<file path="src/rtl/simple_pkg.sv">
// Shared definitions for the memory port arbiter.
//   owner_e : which requester owns the outstanding read (NONE / IF / DM)
//   slot_e  : slot state derived from the read-latency counter, also handy
//             as a readable name in waveforms
//   slot_of : maps a read-latency count to its slot state
package simple_pkg;

  typedef enum logic [1:0] {
    OWN_NONE = 2'd0,
    OWN_IF   = 2'd1,
    OWN_DM   = 2'd2
  } owner_e;

  typedef enum logic [1:0] {
    IDLE    = 2'd0,
    RD_WAIT = 2'd1,
    RD_DONE = 2'd2
  } slot_e;

  // 0 -> nothing in flight, 1 -> data returns this cycle, >1 -> still waiting
  function automatic slot_e slot_of(input int unsigned cnt);
    if (cnt == 0)      return IDLE;
    else if (cnt == 1) return RD_DONE;
    else               return RD_WAIT;
  endfunction

endpackage

</file>
<file path="src/rtl/starve_counter.sv">
// Saturating counter that tracks how many DM grants in a row have been
// handed out while fetch was waiting.
// Ports:
//   clk, rst : clock and synchronous active-high reset
//   inc      : count one more starved grant (held at MAX once reached)
//   clr      : return to zero; wins over inc
//   sat      : counter equals MAX
module starve_counter #(
  parameter int unsigned MAX = 3,
  parameter int unsigned W   = 2
) (
  input  logic clk,
  input  logic rst,
  input  logic inc,
  input  logic clr,
  output logic sat
);

  logic [W-1:0] cnt;

  assign sat = (cnt == W'(MAX));

  always_ff @(posedge clk) begin
    if (rst) begin
      cnt <= '0;
    end else if (clr) begin
      cnt <= '0;
    end else if (inc && !sat) begin
      cnt <= cnt + W'(1);
    end
  end

endmodule

</file>
<file path="src/rtl/mem_port_arbiter.sv">
// Shares one single-port synchronous RAM between instruction fetch (IF) and
// the MEM stage (DM). One access is granted per free slot; reads are tracked
// by a latency counter and their data is steered back to the requester.
// Ports:
//   clk, rst                       : clock, synchronous active-high reset
//   if_req/if_addr                 : fetch request and address
//   if_ready/if_rvalid/if_rdata    : fetch grant, returned data strobe, data
//   dm_req/dm_we/dm_addr/dm_wdata  : data request, write flag, address, store data
//   dm_ready/dm_rvalid/dm_rdata    : data grant, load data strobe, load data
//   ram_addr/ram_wdata/ram_wren    : RAM command side
//   ram_q                          : RAM read data
//   stall_if                       : fetch is requesting but not granted
module mem_port_arbiter
  import simple_pkg::*;
#(
  parameter int unsigned ADDR_W     = 16,
  parameter int unsigned DATA_W     = 16,
  parameter int unsigned RD_LAT     = 1,
  parameter int unsigned STARVE_MAX = 3
) (
  input  logic              clk,
  input  logic              rst,
  input  logic              if_req,
  input  logic [ADDR_W-1:0] if_addr,
  output logic              if_ready,
  output logic              if_rvalid,
  output logic [DATA_W-1:0] if_rdata,
  input  logic              dm_req,
  input  logic              dm_we,
  input  logic [ADDR_W-1:0] dm_addr,
  input  logic [DATA_W-1:0] dm_wdata,
  output logic              dm_ready,
  output logic              dm_rvalid,
  output logic [DATA_W-1:0] dm_rdata,
  output logic [ADDR_W-1:0] ram_addr,
  output logic [DATA_W-1:0] ram_wdata,
  output logic              ram_wren,
  input  logic [DATA_W-1:0] ram_q,
  output logic              stall_if
);

  localparam int unsigned CNT_W = $clog2(RD_LAT + 1);
  localparam int unsigned SW    = (STARVE_MAX < 1) ? 1 : $clog2(STARVE_MAX + 1);

  logic [CNT_W-1:0]  rd_cnt;
  owner_e            owner;
  slot_e             slot;
  logic              slot_free;
  logic              rd_done;
  logic              force_if;
  logic              starve_sat;
  logic              grant_dm;
  logic              grant_if;
  logic              rd_grant;
  logic [ADDR_W-1:0] addr_hold;
  logic [DATA_W-1:0] if_rdata_hold;
  logic [DATA_W-1:0] dm_rdata_hold;

  assign slot      = slot_of(32'(rd_cnt));
  assign slot_free = (slot != RD_WAIT);
  assign rd_done   = (slot == RD_DONE);

  // STARVE_MAX of 0 means strict DM priority: the counter saturates at zero
  // immediately, so the explicit non-zero check keeps fetch from ever forcing.
  assign force_if = (STARVE_MAX != 0) && starve_sat && if_req;

  // Grants are suppressed while reset is asserted so nothing reaches the RAM.
  always_comb begin
    grant_dm = 1'b0;
    grant_if = 1'b0;
    if (!rst && slot_free) begin
      if (dm_req && !force_if) grant_dm = 1'b1;
      else if (if_req)         grant_if = 1'b1;
    end
  end

  assign rd_grant = grant_if | (grant_dm & ~dm_we);

  assign if_ready  = grant_if;
  assign dm_ready  = grant_dm;
  assign stall_if  = if_req & ~if_ready;
  assign ram_wren  = grant_dm & dm_we;
  assign ram_wdata = dm_wdata;
  assign ram_addr  = grant_dm ? dm_addr : (grant_if ? if_addr : addr_hold);

  // A read whose count is at 1 during reset is being dropped, so it must not
  // strobe rvalid in that cycle either.
  assign if_rvalid = !rst && rd_done && (owner == OWN_IF);
  assign dm_rvalid = !rst && rd_done && (owner == OWN_DM);
  assign if_rdata  = if_rvalid ? ram_q : if_rdata_hold;
  assign dm_rdata  = dm_rvalid ? ram_q : dm_rdata_hold;

  starve_counter #(
    .MAX (STARVE_MAX),
    .W   (SW)
  ) u_starve (
    .clk (clk),
    .rst (rst),
    .inc (grant_dm & if_req),
    .clr (grant_if | ~if_req),
    .sat (starve_sat)
  );

  // Read slot tracking: a new read reloads the counter even in RD_DONE,
  // which gives one read per cycle at RD_LAT=1.
  always_ff @(posedge clk) begin
    if (rst) begin
      rd_cnt <= '0;
      owner  <= OWN_NONE;
    end else if (rd_grant) begin
      rd_cnt <= CNT_W'(RD_LAT);
      owner  <= grant_if ? OWN_IF : OWN_DM;
    end else if (rd_cnt != '0) begin
      rd_cnt <= rd_cnt - CNT_W'(1);
      if (rd_done) owner <= OWN_NONE;
    end
  end

  // Address and returned data holding registers; data path, no reset.
  always_ff @(posedge clk) begin
    if (grant_dm)      addr_hold <= dm_addr;
    else if (grant_if) addr_hold <= if_addr;
    if (if_rvalid) if_rdata_hold <= ram_q;
    if (dm_rvalid) dm_rdata_hold <= ram_q;
  end

endmodule

</file>
<file path="config.mk">
export PLATFORM = ihp-sg13g2
export DESIGN_NAME = mem_port_arbiter
export DESIGN_NICKNAME = d
export VERILOG_FILES = /design/src/rtl/simple_pkg.sv /design/src/rtl/starve_counter.sv /design/src/rtl/mem_port_arbiter.sv
export SDC_FILE = /design/constraint.sdc
export NUM_CORES = 1
export LEC_CHECK = 0
export BUFFER_PORTS_ARGS = -buffer_cell sg13g2_buf_4
export CELL_PAD_IN_SITES_DETAIL_PLACEMENT = 1
export CELL_PAD_IN_SITES_GLOBAL_PLACEMENT = 2
export CORE_ASPECT_RATIO = 0.8
export CORE_MARGIN = 18
export CORE_UTILIZATION = 30
export CTS_CLUSTER_SIZE = 8
export DETAILED_ROUTE_END_ITERATION = 16
export GPL_ROUTABILITY_DRIVEN = 0
export GPL_TIMING_DRIVEN = 0
export PLACE_DENSITY_LB_ADDON = 0.3
export SETUP_SLACK_MARGIN = 0.15
export SYNTH_ARGS = -nofsm -noshare
export SYNTH_HDL_FRONTEND = slang
export SYNTH_HIERARCHICAL = 1
export SYNTH_SLANG_ARGS = --single-unit
export TNS_END_PERCENT = 50
</file>
<file path="constraint.sdc">
create_clock -name clk -period 1.3 [get_ports clk]
set_input_delay 0.065 -clock clk [delete_from_list [all_inputs] [get_ports clk]]
set_output_delay 0.065 -clock clk [all_outputs]
set_load 0.005 [all_outputs]
</file>
Word-level counts from Yosys, hierarchy flattened
Index checks and enable logic that the tools add are counted.
W data, S select, Z words.
{ "word_totals": {"reg_bits": 53, "in_bits": 69, "out_inout_bits": 70, "word_cells": 52} }
{ "op_classes": {"n_addsub": 2, "n_eq_ne": 5, "n_mux": 16, "bitwise_logic": 9, "reduce_logical": 14} }
{ "op_table": {"columns": ["operator", "n"], "rows": [
  ["$mux W16", 4],
  ["$mux W2", 5],
  ["$logic_and A1 B1 Y1", 7],
  ["$mux W1", 7],
  ["$eq A2 B2 Y1 const B", 3],
  ["$and A1 B1 Y1", 4],
  ["$reduce_bool A2 Y1", 2],
  ["$logic_not A1 Y1", 3],
  ["$not A1 Y1", 3],
  ["$add A2 B1 Y2 const B", 1],
  ["$eq A2 B1 Y1 const B", 1],
  ["$ne A2 B1 Y1 const B", 1],
  ["$or A1 B1 Y1", 2],
  ["$reduce_and A2 Y1", 1],
  ["$reduce_or A2 Y1", 1],
  ["$sub A1 B1 Y1 const B", 1]
]} }

Longest topological paths before layout
Gate-level depths: netlist of run 1.
{ "logic_depth": {"ltp_word": 10, "depth_mapped": 7, "mapped_depth_nobuf": 6} }

Modules after synthesis
The synthesis of run 1 kept the hierarchy.
{ "by_module_without_submodules": {"columns": ["module", "instances", "cells_each", "area_per_inst_um2"], "rows": [
  ["mem_port_arbiter", 1, 222, 4508.8],
  ["starve_counter", 1, 10, 177.8]
]} }

Worst setup path before layout of run 1
OpenSTA, ideal clock, no wires.
{ "synth_path": {"path_type": "register to register", "start": "register owner[1]", "end": "register dm_rdata_hold[10]", "setup_ps": 127, "arrival_ps": 952, "t_required_ps": 1173, "path_slack_ps": 222, "stages_incl_launch_ff": 5, "synth_period_minus_slack_ps": 1078, "cell_sequence": "dfrbpq_1 > inv_4 > nor4_2 > buf_8 > mux2_1"} }
{ "synth_between": {"elab_chain_len": 3} }
{ "synth_rtl": {"columns": ["element", "line_no", "rtl"], "rows": [
  ["start: declaration", "mem_port_arbiter.sv:46", "owner_e owner;"],
  ["start signal: assignment", "mem_port_arbiter.sv:112", "owner <= grant_if ? OWN_IF : OWN_DM;"],
  ["$eq A2 B2 Y1", "mem_port_arbiter.sv:89", "assign dm_rvalid = !rst && rd_done && (owner == OWN_DM);"],
  ["$logic_and A1 B1 Y1", "mem_port_arbiter.sv:89", null],
  ["named net dm_rvalid", "mem_port_arbiter.sv:33", "output logic dm_rvalid,"],
  ["$mux W16", null, null],
  ["named net dm_rdata[10]", "mem_port_arbiter.sv:34", "output logic [DATA_W-1:0] dm_rdata,"],
  ["end signal: assignment", "mem_port_arbiter.sv:124", "if (dm_rvalid) dm_rdata_hold <= ram_q;"],
  ["end: declaration", "mem_port_arbiter.sv:57", "logic [DATA_W-1:0] dm_rdata_hold;"]
]} }
The timed path passes the listed nets, and every way through them passes these cells.
A chain may end at the register's enable or synchronous reset.

Final worst setup path of run 1
{ "layout_path": {"start": "register u_starve.cnt[1]", "end": "output port ram_addr[0]"} }
{ "layout_between": {"elab_chain_len": 8} }
{ "layout_rtl": {"columns": ["element", "line_no", "rtl"], "rows": [
  ["start: declaration", "starve_counter.sv:19", "logic [W-1:0] cnt;"],
  ["start signal: assignment", "starve_counter.sv:29", "cnt <= cnt + W'(1);"],
  ["$eq A2 B2 Y1 *", "starve_counter.sv:21", "assign sat = (cnt == W'(MAX));"],
  ["named net starve_sat", "mem_port_arbiter.sv:51", "logic starve_sat;"],
  ["$logic_and A1 B1 Y1 *", "mem_port_arbiter.sv:65", "assign force_if = (STARVE_MAX != 0) && starve_sat && if_req;"],
  ["$logic_not A1 Y1 *", "mem_port_arbiter.sv:72", "if (dm_req && !force_if) grant_dm = 1'b1;"],
  ["$logic_and A1 B1 Y1 *", "mem_port_arbiter.sv:72", null],
  ["$mux W1", "mem_port_arbiter.sv:72", null],
  ["$mux W1", "mem_port_arbiter.sv:71", "if (!rst && slot_free) begin"],
  ["$mux W16", null, null],
  ["$mux W16 *", null, null],
  ["end: declaration", "mem_port_arbiter.sv:35", "output logic [ADDR_W-1:0] ram_addr,"]
]} }
The timed path passes the listed nets; every way through them passes the cells marked *.

==> results of run 1 <==
-- sequential cells by signal (all words and copies together) (netlist names) --
signal         cells
rd_cnt             1
addr_hold         16
dm_rdata_hold     16
u_starve/cnt       2
if_rdata_hold     16
owner              2
-- cell type report --
type	count	area, µm²	share of cell area [%]
Sequential cell	53	2600	32.7
Clock buffer	9	212	2.66
Multi-Input combinational cell	122	1710	21.4
Inverter	21	123	1.55
Timing Repair Buffer	159	2560	32.1
Buffer	34	365	4.57
Tie cell	53	385	4.82
Clock inverter	3	16.3	0.205
-- repair_timing --
item	4_1_cts	5_1_grt
resized for setup	42	49
pin swaps	15	17
setup endpoints to repair	87	53
setup buffers	9	14
-- through the flow --
step / TNS (ns) / hold slack, ns / area, µm²
floorplan: 0 / 0.182 / 5060
global placement: 0 / 0.251 / 6830
detailed placement: -4.97 / 0.252 / 6930
CTS: 0 / 0.0946 / 7470
global route: -0.415 / 0.0854 / 7970
finish: 0 / 0.110 / 7970
-- cells in the final DEF, fill, tap and decap left out, drive strengths merged --
cell	synthesis	layout
buf	34	202
a21o	1	1
and2	5	5
nor4	1	1
nor2b	4	4
tiehi	2	53
a221oi	16	16
nor2	2	2
or3	16	16
or2	1	1
a21oi	1	1
dfrbpq	53	53
nand2b	1	1
mux2	32	32
nand2	5	5
inv	21	24
and3	33	33
nand4	1	1
o21ai	1	1
nand3b	2	2
-- layer usage --
| metal | track usage, % | share of wire [%] | vias to the layer above |
|---|---|---|---|
| Metal5 | 0 | 0 | - |
| Metal4 | 0 | 0.58 | 0 |
| Metal3 | 10.5 | 41 | 10 |
| Metal2 | 17.7 | 59 | 981 |
| Metal1 | - | - | 1233 |
-- cell families (layout without fill, tap and decap cells) --
| family | after synthesis | in the layout |
|---|---|---|
| AO/OA/AOI/OAI | 19 | 19 |
| buffers and inverters | 55 | 226 |
| flip-flops | 53 | 53 |
| multiplexers | 32 | 32 |
| other | 2 | 53 |
| AND/OR/NAND/NOR | 71 | 71 |
-- critical path, stage by stage (launching register included) --
cell and delay, ns:
sg13g2_dfrbpq_2 0.19, sg13g2_and2_1 0.09, sg13g2_nand2b_2 0.12, sg13g2_buf_8 0.09
sg13g2_buf_16 0.07, sg13g2_buf_16 0.07, sg13g2_buf_1 0.07, sg13g2_and3_1 0.08
sg13g2_or3_1 0.17, sg13g2_buf_8 0.09
-- report_power, final --
part / switching [mW] / internal [mW]
clock network: 0.399 / 0.517
logic: 0.400 / 0.879
registers: 0.0584 / 2.65
total: 0.858 / 4.05
-- final timing paths --
kind | start | to | cells past startpoint
min reg2reg | u_starve/cnt[1]$_SDFFE_PP0P_ | u_starve/cnt[1]$_SDFFE_PP0P_ | 2
max reg2reg | u_starve/cnt[1]$_SDFFE_PP0P_ | u_starve/cnt[0]$_SDFFE_PP0P_ | 10
min | ram_q[3] | if_rdata_hold[3]$_DFF_P_ | 2
max | u_starve/cnt[1]$_SDFFE_PP0P_ | ram_addr[0] | 9
==> impl_metrics.prom, run 1 <==
# TYPE chip_impl_metric gauge
chip_impl_metric{name="synth.yosys.seq_area_share",unit="%"} 55.4
chip_impl_metric{name="antennaDiodeCount",unit=""} 0
chip_impl_metric{name="floorplan.initialDensity",unit="%"} 30.7
chip_impl_metric{name="setup.reg_to_reg.worst_slack",unit="ns"} 0.16
chip_impl_metric{name="insertion_delay",unit="ns"} 0.18
chip_impl_metric{name="timing_worst_slew_pin_value",unit="ns"} 0.176
chip_impl_metric{name="synth.mux.area_fraction",unit="%"} 12.7
chip_impl_metric{name="route.metal4.wl",unit="µm"} 75
chip_impl_metric{name="finalPower",unit="mW"} 4.91
chip_impl_metric{name="vias_per_cell",unit=""} 4.90
chip_impl_metric{name="synthesis.yosys.warnings",unit=""} 4
chip_impl_info{name="critical_path_class",value="flop to output port"} 1
chip_impl_metric{name="dr_total_vias",unit=""} 2224
chip_impl_metric{name="utilization_after_layout",unit="%"} 52.3
chip_impl_metric{name="ioPinCount",unit=""} 139
chip_impl_metric{name="detail_route.drc_violations",unit=""} 0
chip_impl_metric{name="synthDistinctLibCells",unit=""} 25
chip_impl_metric{name="die-area",unit="µm²"} 26000
chip_impl_info{name="status",value="finished clean"} 1
chip_impl_metric{name="cts-hold-fix-buffers",unit=""} 0
chip_impl_metric{name="syn-cell-area",unit="µm²"} 4690
chip_impl_metric{name="grt_overflow",unit=""} 0
chip_impl_metric{name="postSynthCellCount",unit=""} 232
chip_impl_info{name="rsz0062_at_grt",value="true"} 1
chip_impl_metric{name="synth_simple_gate_area_share",unit="%"} 17.8
chip_impl_metric{name="maxClockFrequency",unit="MHz"} 788
chip_impl_metric{name="yosys.area_share.xor_xnor",unit="%"} 0
chip_impl_metric{name="synth_compound_area_share",unit="%"} 5.61
chip_impl_metric{name="post-route-period-util",unit="%"} 97.7
chip_impl_info{name="synth.largest_area_cell",value="sg13g2_dfrbpq_1"} 1
chip_impl_metric{name="fin_nets",unit=""} 522
chip_impl_metric{name="setup-violations-final",unit=""} 0
chip_impl_info{name="synth_most_common_cell",value="sg13g2_dfrbpq_1"} 1
chip_impl_metric{name="core-area",unit="µm²"} 15300
chip_impl_metric{name="drv_fanout",unit=""} 0
chip_impl_metric{name="antenna_found_initial",unit=""} 0
chip_impl_metric{name="ys_ff_latch",unit=""} 53
chip_impl_info{name="cts_tree",value="done"} 1
chip_impl_metric{name="first_iter_violations",unit=""} 87
chip_impl_info{name="synth_comb_area_leader",value="simple AND/OR/NAND/NOR gates"} 1
chip_impl_metric{name="worstPathArrival",unit="ns"} 1.20
chip_impl_info{name="yosys_most_used_dff",value="sg13g2_dfrbpq_1"} 1
chip_impl_metric{name="tap-cell-count",unit=""} 0
chip_impl_metric{name="count_of_nets_left_with_antenna_violations_after_detail_routing",unit=""} 0
chip_impl_metric{name="chipHeight",unit="µm"} 148
chip_impl_metric{name="irDropWorstVdd",unit="mV"} 10.7
chip_impl_metric{name="timing_max_transition_violations_final",unit=""} 0
chip_impl_info{name="start_kind",value="flop"} 1
chip_impl_metric{name="clock_sinks",unit=""} 53
chip_impl_metric{name="avg_synthesized_cell_area",unit="µm²"} 20.2
chip_impl_metric{name="post_drt_wl_per_cell",unit="µm"} 28.5
chip_impl_metric{name="synthDominantCellAreaShare",unit="%"} 55.4
chip_impl_metric{name="finalWorstPathRequiredPeriod",unit="ns"} 1.27
chip_impl_info{name="yosys-top-cells-area",value="sg13g2_dfrbpq_1, sg13g2_mux2_1, sg13g2_and3_1"} 1
chip_impl_metric{name="cts-htree-levels",unit=""} 3
chip_impl_metric{name="hpwl",unit="mm"} 10.4
chip_impl_metric{name="ctsLongestPathBuffers",unit=""} 2
chip_impl_metric{name="route.layer.metal2.wl",unit="mm"} 7.62
chip_impl_metric{name="rows",unit=""} 29
chip_impl_metric{name="worst_setup_hold_path_clk_slew",unit="ns"} 0.03
chip_impl_metric{name="p_leak",unit="nW"} 493
chip_impl_metric{name="floorplan.die.width",unit="µm"} 176
chip_impl_metric{name="powerDensity",unit="nW/µm²"} 616
chip_impl_metric{name="slew_headroom",unit="%"} 93.0
chip_impl_metric{name="drt-pass1-iter-count",unit=""} 4
chip_impl_metric{name="worst-path-max-fanout",unit=""} 8
chip_impl_metric{name="port-buffer-count",unit=""} 122
chip_impl_metric{name="route.final.wire_length",unit="mm"} 12.9
chip_impl_metric{name="data_required_time_at_the_worst_endpoint",unit="ns"} 1.24
chip_impl_metric{name="place_worst_setup_slack",unit="ns"} -0.317
chip_impl_metric{name="areaGrowthSynthToFinish",unit="%"} 70.2
chip_impl_metric{name="fin_ws",unit="ns"} 0.0304
chip_impl_info{name="netlist_top_cells_count",value="sg13g2_dfrbpq_1, sg13g2_and3_1, sg13g2_buf_1"} 1
chip_impl_metric{name="place_inst",unit=""} 419
chip_impl_info{name="clock_tree.root_cell",value="sg13g2_buf_8"} 1
chip_impl_metric{name="maximum_number_of_pins_on_one_net_before_global_route_repair",unit=""} 9
chip_impl_metric{name="groute.usage.overall",unit="%"} 6.81
chip_impl_metric{name="first_global_vias",unit=""} 2534
chip_impl_metric{name="nFillCells",unit=""} 987
chip_impl_metric{name="timing.clock.skew",unit="ns"} 0.00363
chip_impl_metric{name="final_cell_count_no_fill",unit=""} 454
chip_impl_metric{name="cts-buffers-inserted",unit=""} 9
chip_impl_metric{name="metal3RoutedLength",unit="mm"} 5.24
chip_impl_metric{name="drv_cap",unit=""} 0
chip_impl_metric{name="grt_first_pass_wirelength",unit="mm"} 19.3
chip_impl_info{name="critical_path.endpoint_type",value="output port"} 1
chip_impl_metric{name="hold_violations",unit=""} 0
chip_impl_metric{name="final_layout_size_suffix_gt1_share",unit="%"} 39.0
chip_impl_info{name="holdCritPathClass",value="input port to flop"} 1
Power figures use the tool's default switching activity.
==> run 2, diff against run 1 <==
--- a/config.mk
+++ b/config.mk
@@ -5,12 +5,13 @@
 export SDC_FILE = /design/constraint.sdc
 export NUM_CORES = 1
 export LEC_CHECK = 0
+export ABC_AREA = 1
 export BUFFER_PORTS_ARGS = -buffer_cell sg13g2_buf_4
 export CELL_PAD_IN_SITES_DETAIL_PLACEMENT = 1
 export CELL_PAD_IN_SITES_GLOBAL_PLACEMENT = 2
 export CORE_ASPECT_RATIO = 0.8
 export CORE_MARGIN = 18
-export CORE_UTILIZATION = 30
+export CORE_UTILIZATION = 28
 export CTS_CLUSTER_SIZE = 8
 export DETAILED_ROUTE_END_ITERATION = 16
 export GPL_ROUTABILITY_DRIVEN = 0
==> run 2 against run 1 <==
  * Sequential share of layout area decreased by 0.95 points
  * First-iteration DRC count shrank 38%
  * Critical path depth rose by 7
  * Clock skew barely moved
  * Synthesized cell count increased by 16%
  * Register-to-register slack worse by 0.17 ns
  * Critical path type is now flop to flop
  * The flow now finishes with violations (negative setup slack)
  * Combinational power shrank 17%
  * Clock power is 2.5% higher
==> impl_metrics.prom, run 2 <==
# TYPE chip_impl_metric gauge
chip_impl_metric{name="post-route-period-util",unit="%"} 101
chip_impl_info{name="critical_path_class",value="flop to flop"} 1
chip_impl_info{name="reg.largest.list",value="addr_hold x16, dm_rdata_hold x16, if_rdata_hold x16"} 1
chip_impl_info{name="cts_tree",value="done"} 1
chip_impl_metric{name="setup-violations-final",unit=""} 2
chip_impl_info{name="rsz0062_at_grt",value="true"} 1
chip_impl_metric{name="finalWorstPathRequiredPeriod",unit="ns"} 1.31
chip_impl_metric{name="drv_fanout",unit=""} 0
chip_impl_metric{name="drv_cap",unit=""} 0
chip_impl_metric{name="synthesis.yosys.warnings",unit=""} 4
chip_impl_metric{name="port-buffer-count",unit=""} 122
chip_impl_metric{name="first_iter_violations",unit=""} 54
chip_impl_metric{name="synth.yosys.seq_area_share",unit="%"} 59.1
chip_impl_info{name="final_cell_mix",value="sg13g2_buf_4, sg13g2_buf_1, sg13g2_nand2_1"} 1
chip_impl_metric{name="floorplan.initialDensity",unit="%"} 28.7
chip_impl_metric{name="hold_violations",unit=""} 0
chip_impl_metric{name="timing_worst_slew_pin_value",unit="ns"} 0.173
chip_impl_metric{name="areaGrowthSynthToFinish",unit="%"} 86.7
chip_impl_metric{name="antennaDiodeCount",unit=""} 0
chip_impl_metric{name="synthDominantCellAreaShare",unit="%"} 59.1
chip_impl_metric{name="antenna_found_initial",unit=""} 0
chip_impl_metric{name="data_required_time_at_the_worst_endpoint",unit="ns"} 1.35
chip_impl_metric{name="worst-path-max-fanout",unit=""} 4
chip_impl_metric{name="postSynthCellCount",unit=""} 269
chip_impl_metric{name="vias_per_cell",unit=""} 4.53
chip_impl_metric{name="internal_power",unit="mW"} 3.78
chip_impl_metric{name="irDropWorstVdd",unit="mV"} 7.20
chip_impl_metric{name="maxClockFrequency",unit="MHz"} 765
chip_impl_info{name="clock_tree.root_cell",value="sg13g2_buf_8"} 1
chip_impl_metric{name="cts-buffers-inserted",unit=""} 9
chip_impl_metric{name="fin_ws",unit="ns"} -0.00798
chip_impl_info{name="netlist_top_cells_count",value="sg13g2_nand2_1, sg13g2_dfrbpq_1, sg13g2_nand3_1"} 1
chip_impl_metric{name="route.final.wire_length",unit="mm"} 13.2
chip_impl_metric{name="avg_synthesized_cell_area",unit="µm²"} 16.3
chip_impl_info{name="holdCritPathClass",value="input port to flop"} 1
chip_impl_metric{name="clock_power_share",unit="%"} 20.1
chip_impl_metric{name="tap-cell-count",unit=""} 0
chip_impl_metric{name="worstPathArrival",unit="ns"} 1.36
chip_impl_metric{name="worst_setup_hold_path_clk_slew",unit="ns"} 0.03
chip_impl_metric{name="timing_max_transition_violations_final",unit=""} 0
chip_impl_metric{name="utilization_after_layout",unit="%"} 53.6
chip_impl_info{name="synth.largest_area_cell",value="sg13g2_dfrbpq_1"} 1
chip_impl_metric{name="cts-htree-levels",unit=""} 3
chip_impl_metric{name="count_of_nets_left_with_antenna_violations_after_detail_routing",unit=""} 0
chip_impl_metric{name="power.share.switching",unit="%"} 19.1
chip_impl_info{name="violations",value="negative setup slack"} 1
chip_impl_metric{name="clock_sinks",unit=""} 53
chip_impl_metric{name="power_switching",unit="µW"} 893
chip_impl_metric{name="rows",unit=""} 29
chip_impl_info{name="yosys_most_used_dff",value="sg13g2_dfrbpq_1"} 1
chip_impl_info{name="start_kind",value="flop"} 1
chip_impl_metric{name="core-area",unit="µm²"} 15300
chip_impl_metric{name="insertion_delay",unit="ns"} 0.18
chip_impl_info{name="status",value="finished, violations left"} 1
chip_impl_metric{name="ys_ff_latch",unit=""} 53
chip_impl_metric{name="die-area",unit="µm²"} 26100
chip_impl_metric{name="post_drt_wl_per_cell",unit="µm"} 24.4
chip_impl_metric{name="cts-hold-fix-buffers",unit=""} 0
chip_impl_info{name="synth_most_common_cell",value="sg13g2_nand2_1"} 1
chip_impl_metric{name="synthDistinctLibCells",unit=""} 19
chip_impl_metric{name="groute.usage.overall",unit="%"} 6.60
chip_impl_metric{name="seqPwrFrac",unit="%"} 57.3
chip_impl_metric{name="p_leak",unit="nW"} 469
chip_impl_info{name="yosys-top-cells-area",value="sg13g2_dfrbpq_1, sg13g2_nand2_1, sg13g2_nand3_1"} 1
chip_impl_metric{name="final_layout_size_suffix_gt1_share",unit="%"} 36.6
chip_impl_metric{name="hpwl",unit="mm"} 9.74
chip_impl_metric{name="dr_total_vias",unit=""} 2460
chip_impl_metric{name="powerDensity",unit="nW/µm²"} 570
chip_impl_metric{name="ioPinCount",unit=""} 139
chip_impl_metric{name="first_global_vias",unit=""} 2674
chip_impl_metric{name="fin_area",unit="µm²"} 8200
chip_impl_metric{name="drt-pass1-iter-count",unit=""} 4
chip_impl_info{name="critical_path.endpoint_type",value="flop"} 1
chip_impl_metric{name="timing.clock.skew",unit="ns"} 0.00379
chip_impl_metric{name="grt_overflow",unit=""} 0
chip_impl_metric{name="syn-cell-area",unit="µm²"} 4390
chip_impl_metric{name="final.hold.worst_slack",unit="ns"} 0.104
chip_impl_info{name="leading_cell_type_in_the_layout_fill_and_taps_excluded",value="sg13g2_buf_4"} 1
chip_impl_metric{name="pwr-share-comb",unit="%"} 22.6
chip_impl_metric{name="ctsLongestPathBuffers",unit=""} 2
chip_impl_metric{name="floorplan.die.width",unit="µm"} 176
chip_impl_metric{name="fin_nets",unit=""} 611
chip_impl_metric{name="detail_route.drc_violations",unit=""} 0
chip_impl_metric{name="maximum_number_of_pins_on_one_net_before_global_route_repair",unit=""} 9
chip_impl_metric{name="chipHeight",unit="µm"} 148
chip_impl_metric{name="placement.cell_area",unit="µm²"} 6640
chip_impl_metric{name="slew_headroom",unit="%"} 93.1
chip_impl_metric{name="grt_first_pass_wirelength",unit="mm"} 18.8
[run 2: cell types whose count changed after synthesis, sizes merged, moves of 8 or more]
cell    before  now
and3        33    0
nand3        0   34
nor2         2   10
mux2        32    0
nand2        5   74
o21ai        1   32
or3         16    0
inv         21   30
a221oi      16    0
[run 2: power groups by stage]
| stage | logic [mW] | registers (mW) | clock network (mW) |
|---|---|---|---|
| final | 1.06 | 2.68 | 0.939 |
| after global routing | 1.16 | 2.69 | 1.03 |
| after CTS | 0.974 | 2.67 | 0.965 |
| after detailed placement | 0.874 | 2.69 | 0 |
| after global placement | 0.852 | 2.69 | 0 |
| after floorplan | 0.283 | 2.68 | 0 |
[run 2: kinds of logic after synthesis]
group                  Yosys count  share of synthesized area [%]
and+or+nand+nor                122                           22.3
buffers and inverters           59                           11.4
AOI/OAI and AO/OA               33                           6.82
other                            2                          0.330
DFF                             53                           59.1
[run 2: area by class of cell]
class | count | area (µm²)
fill | 1040 | 7110
timing repair buffer | 211 | 3040
sequential | 53 | 2600
multi-input combinational | 155 | 1340
buffer | 29 | 417
tie | 53 | 385
clock buffer | 9 | 212
inverter | 30 | 189
clock inverter | 3 | 16.3
[run 2: final timing paths]
kind,slack (ns),to,cells past startpoint,start
setup / recovery,-0.008,owner[1]$_SDFFE_PP0P_,16,u_starve/cnt[1]$_SDFFE_PP0P_
hold / removal,0.10,if_rdata_hold[4]$_DFF_P_,3,ram_q[4]
setup reg to reg,-0.008,owner[1]$_SDFFE_PP0P_,16,u_starve/cnt[1]$_SDFFE_PP0P_
hold reg to reg,0.31,dm_rdata_hold[7]$_DFF_P_,2,dm_rdata_hold[7]$_DFF_P_
[run 2: stage by stage]
step                total power [mW]  std cells  setup TNS [ns]  worst slack [ns]
floorplan                       2.96        320               0             0.247
global placement                3.54        442               0            0.0589
detailed placement              3.57        456           -4.43            -0.292
CTS                             4.61        514        -0.00105          -0.00105
global route                    4.89        543           -1.06            -0.113
finish                          4.68        543         -0.0135          -0.00798
[run 2: metal layers]
metal	part of all wire [%]	routed length, µm	global-route usage (%)
Metal2	56	7440	16.5
Metal3	44	5770	10.6
Metal5	0	0	0
Metal4	0.17	22	0
[run 2: repair_timing]
action	in CTS	in global routing
gates resized for setup	43	53
setup buffers	46	29
endpoints found under the setup margin	68	69
pin swaps	39	44
[run 2: worst max-delay path, stage by stage (launching register included)]
cell and delay, ns:
sg13g2_dfrbpq_2 0.19, sg13g2_nand2_2 0.05, sg13g2_inv_2 0.03, sg13g2_nand2_2 0.05, sg13g2_buf_1 0.08, sg13g2_buf_1 0.06, sg13g2_buf_1 0.06, sg13g2_buf_1 0.06
sg13g2_buf_1 0.06, sg13g2_buf_1 0.07, sg13g2_buf_1 0.06, sg13g2_buf_1 0.06, sg13g2_buf_1 0.06, sg13g2_nand4_1 0.04, sg13g2_buf_2 0.09, sg13g2_nand4_1 0.11
sg13g2_nand2_1 0.06
==> run 3, diff against run 2 <==
--- a/config.mk
+++ b/config.mk
@@ -6,14 +6,14 @@
 export NUM_CORES = 1
 export LEC_CHECK = 0
 export ABC_AREA = 1
-export BUFFER_PORTS_ARGS = -buffer_cell sg13g2_buf_4
 export CELL_PAD_IN_SITES_DETAIL_PLACEMENT = 1
 export CELL_PAD_IN_SITES_GLOBAL_PLACEMENT = 2
 export CORE_ASPECT_RATIO = 0.8
 export CORE_MARGIN = 18
-export CORE_UTILIZATION = 28
+export CORE_UTILIZATION = 36
 export CTS_CLUSTER_SIZE = 8
 export DETAILED_ROUTE_END_ITERATION = 16
+export DONT_BUFFER_PORTS = 1
 export GPL_ROUTABILITY_DRIVEN = 0
 export GPL_TIMING_DRIVEN = 0
 export PLACE_DENSITY_LB_ADDON = 0.3
==> run 3 against run 2 <==
  * The flow still finishes with violations (negative setup slack)
  * Critical path depth shrank 1
  * Via count shrank 17%
  * Global-route usage grew 0.48 points
  * Non-clock buffer count shrank 142
  * Final cell count shrank 26%
  * Clock-buffer cell count is the same
  * Power shrank 18%
  * Utilization grew 0.99 points
  * Setup slack lost 0.022 ns
  * First-iteration DRC count grew 94%
  * Combinational power shrank 50%
==> impl_metrics.prom, run 3 (synthesis results as in run 2) <==
# TYPE chip_impl_metric gauge
chip_impl_info{name="status",value="finished, violations left"} 1
chip_impl_info{name="violations",value="negative setup slack"} 1
chip_impl_metric{name="finalWorstPathRequiredPeriod",unit="ns"} 1.33
chip_impl_metric{name="fin_area",unit="µm²"} 6340
chip_impl_metric{name="setup.reg_to_reg.worst_slack",unit="ns"} -0.03
chip_impl_metric{name="data_required_time_at_the_worst_endpoint",unit="ns"} 1.42
chip_impl_info{name="cts_tree",value="done"} 1
chip_impl_metric{name="power.share.switching",unit="%"} 18.6
chip_impl_metric{name="place_inst",unit=""} 334
chip_impl_metric{name="timing.clock.skew",unit="ns"} 0.00447
chip_impl_metric{name="route.final.wire_length",unit="mm"} 11.4
chip_impl_metric{name="detail_route.drc_violations",unit=""} 0
chip_impl_metric{name="post-route-period-util",unit="%"} 102
chip_impl_metric{name="grt_overflow",unit=""} 0
chip_impl_metric{name="seqPwrFrac",unit="%"} 69.8
chip_impl_metric{name="worst_setup_hold_path_clk_slew",unit="ns"} 0.05
chip_impl_metric{name="finalPower",unit="mW"} 3.82
chip_impl_metric{name="power_switching",unit="µW"} 712
chip_impl_info{name="critical-path-slowest-cell",value="sg13g2_dfrbpq_2"} 1
chip_impl_metric{name="rows",unit=""} 25
chip_impl_metric{name="grt_first_pass_wirelength",unit="mm"} 16.6
chip_impl_metric{name="clock_sinks",unit=""} 53
chip_impl_metric{name="route.metal4.wl",unit="µm"} 39
chip_impl_metric{name="die-area",unit="µm²"} 21500
chip_impl_metric{name="worstPathArrival",unit="ns"} 1.45
chip_impl_metric{name="powerDensity",unit="nW/µm²"} 603
chip_impl_metric{name="slew_headroom",unit="%"} 91.9
chip_impl_info{name="critical_path.reg2reg.startpoint",value="u_starve/cnt[0]$_SDFFE_PP0P_"} 1
chip_impl_metric{name="clock_power_share",unit="%"} 16.4
chip_impl_metric{name="worst-path-max-fanout",unit=""} 4
chip_impl_metric{name="place_worst_setup_slack",unit="ns"} -0.289
chip_impl_metric{name="count_of_nets_left_with_antenna_violations_after_detail_routing",unit=""} 0
chip_impl_metric{name="hpwl",unit="mm"} 8.30
chip_impl_metric{name="floorplan.initialDensity",unit="%"} 37.8
chip_impl_metric{name="summed_negative_setup_slack_over_all_endpoints",unit="ns"} -0.0674
chip_impl_info{name="reg.largest.list",value="addr_hold x16, dm_rdata_hold x16, if_rdata_hold x16"} 1
chip_impl_metric{name="port-buffer-count",unit=""} 0
chip_impl_metric{name="metal3RoutedLength",unit="mm"} 5.21
chip_impl_metric{name="placement.cell_area",unit="µm²"} 4860
chip_impl_metric{name="hold_violations",unit=""} 0
chip_impl_metric{name="maxClockFrequency",unit="MHz"} 752
chip_impl_metric{name="groute.usage.overall",unit="%"} 7.07
chip_impl_metric{name="timing_max_transition_violations_final",unit=""} 0
chip_impl_metric{name="final.hold.worst_slack",unit="ns"} 0.00939
chip_impl_info{name="worst_r2r_endpoint",value="owner[1]$_SDFFE_PP0P_"} 1
chip_impl_metric{name="irDropWorstVdd",unit="mV"} 5.50
chip_impl_metric{name="floorplan.die.width",unit="µm"} 160
chip_impl_metric{name="areaGrowthSynthToFinish",unit="%"} 44.2
chip_impl_info{name="start_kind",value="flop"} 1
chip_impl_metric{name="route.layer.metal2.wl",unit="mm"} 6.13
chip_impl_metric{name="utilization_after_layout",unit="%"} 54.6
chip_impl_metric{name="post_drt_wl_per_cell",unit="µm"} 28.4
chip_impl_info{name="critical_path.endpoint_type",value="flop"} 1
chip_impl_info{name="clock_tree.root_cell",value="sg13g2_buf_4"} 1
chip_impl_metric{name="final_cell_count_no_fill",unit=""} 401
chip_impl_metric{name="largest_stage_delay_on_the_critical_path",unit="ns"} 0.20
chip_impl_metric{name="antenna_found_initial",unit=""} 0
chip_impl_info{name="holdCritPathClass",value="input port to flop"} 1
chip_impl_metric{name="tap-cell-count",unit=""} 0
chip_impl_metric{name="core-area",unit="µm²"} 11600
chip_impl_info{name="crit_start",value="u_starve/cnt[0]$_SDFFE_PP0P_"} 1
chip_impl_metric{name="drv_fanout",unit=""} 0
chip_impl_info{name="critical_path_class",value="flop to flop"} 1
chip_impl_metric{name="first_iter_violations",unit=""} 105
chip_impl_metric{name="ioPinCount",unit=""} 139
chip_impl_metric{name="fin_nets",unit=""} 469
chip_impl_metric{name="drv_cap",unit=""} 0
chip_impl_metric{name="nFillCells",unit=""} 757
chip_impl_metric{name="drt-pass1-iter-count",unit=""} 4
chip_impl_info{name="leading_cell_type_in_the_layout_fill_and_taps_excluded",value="sg13g2_nand2_1"} 1
chip_impl_metric{name="insertion_delay",unit="ns"} 0.23
chip_impl_metric{name="vias_per_cell",unit=""} 5.09
chip_impl_metric{name="final_layout_size_suffix_gt1_share",unit="%"} 17.5
chip_impl_metric{name="chipHeight",unit="µm"} 135
chip_impl_info{name="critical-path-top-cell-by-count",value="sg13g2_buf_1"} 1
chip_impl_info{name="cp_cell_sequence",value="nand2_2, inv_2, nand2_2, buf_1, buf_1, buf_1, buf_1, buf_1, buf_1, buf_1, buf_1, buf_1, nand4_1, nand4_1, nand2_1"} 1
chip_impl_metric{name="pwr-share-comb",unit="%"} 13.9
chip_impl_metric{name="setup-violations-final",unit=""} 3
chip_impl_metric{name="timing_worst_slew_pin_value",unit="ns"} 0.204
chip_impl_metric{name="ctsLongestPathBuffers",unit=""} 2
chip_impl_metric{name="p_leak",unit="nW"} 343
chip_impl_metric{name="internal_power",unit="mW"} 3.11
chip_impl_info{name="critical_path.endpoint",value="owner[1]$_SDFFE_PP0P_"} 1
chip_impl_info{name="final_cell_mix",value="sg13g2_nand2_1, sg13g2_tiehi, sg13g2_dfrbpq_1"} 1
chip_impl_metric{name="cts-buffers-inserted",unit=""} 9
chip_impl_metric{name="fin_ws",unit="ns"} -0.0302
chip_impl_metric{name="antennaDiodeCount",unit=""} 0
chip_impl_metric{name="r2r_worst_path_depth",unit=""} 15
chip_impl_metric{name="first_global_vias",unit=""} 2228
chip_impl_metric{name="maximum_number_of_pins_on_one_net_before_global_route_repair",unit=""} 9
chip_impl_metric{name="dr_total_vias",unit=""} 2041
chip_impl_metric{name="cts-htree-levels",unit=""} 3
chip_impl_info{name="rsz0062_at_grt",value="true"} 1
## run 3: cell count changes in the layout (fill, tap and decap cells not counted)
cell / delta
sg13g2_buf_4: -113
sg13g2_buf_1: -43
sg13g2_dlygate4sd3_1: +28
sg13g2_buf_8: -12
sg13g2_buf_16: -2
sg13g2_buf_2: -1
sg13g2_dlygate4sd2_1: +1
sg13g2_nand2_1: +1
sg13g2_nand2_2: -1
## run 3: area by class of cell
cell class	instances	area, µm²	area share, %
plain buffers	29	426	6.73
multi-input cells	155	1340	21.1
clock inverters	3	16.3	0.258
clock buffers	9	131	2.06
tie cells	53	385	6.07
flip-flops and latches	53	2600	41.0
inverters	30	189	2.98
repair buffers	69	1250	19.8
## run 3: power groups by stage
stage	sequential, mW	combinational, mW	clock [mW]
after floorplan	2.68	0.283	0
after global placement	2.69	0.399	0
after detailed placement	2.69	0.414	0
after CTS	2.66	0.510	0.646
after global routing	2.68	0.605	0.712
final	2.66	0.529	0.626
## run 3: critical path: cells and delay by family, from the launching register on
family / cells / cell delay (ns)
buffers and inverters: 10 / 0.62
AND/OR/NAND/NOR: 5 / 0.41
flip-flops: 1 / 0.20
## run 3: worst min-delay path by stage
| stage | start | to | slack, ns | cells after the start |
|---|---|---|---|---|
| floorplan | rst | u_starve/cnt[1]$_SDFFE_PP0P_ | 0.18 | 2 |
| global placement | rst | u_starve/cnt[1]$_SDFFE_PP0P_ | 0.19 | 2 |
| detailed placement | dm_wdata[13] | ram_wdata[13] | 0.19 | 1 |
| CTS | dm_addr[0] | addr_hold[0]$_DFF_P_ | 0.0008 | 2 |
| global route | if_addr[11] | addr_hold[11]$_DFF_P_ | 0.002 | 2 |
| finish | ram_q[7] | dm_rdata_hold[7]$_DFF_P_ | 0.009 | 2 |
## run 3: layer usage
metal   vias to the layer above  track usage [%]  part of all wire, %
Metal5                        -                0                    0
Metal1                     1094                -                    -
Metal3                        6             11.6                   46
Metal2                      941             17.5                   54
Metal4                        0                0                 0.34
## run 3: timing repair
item | CTS | global route
pin swaps | 19 | 32
setup endpoints to repair | 76 | 62
gates resized for setup | 69 | 19
hold buffers | 22 | 7
setup buffers | 23 | 3
hold endpoints to repair | 17 | 8
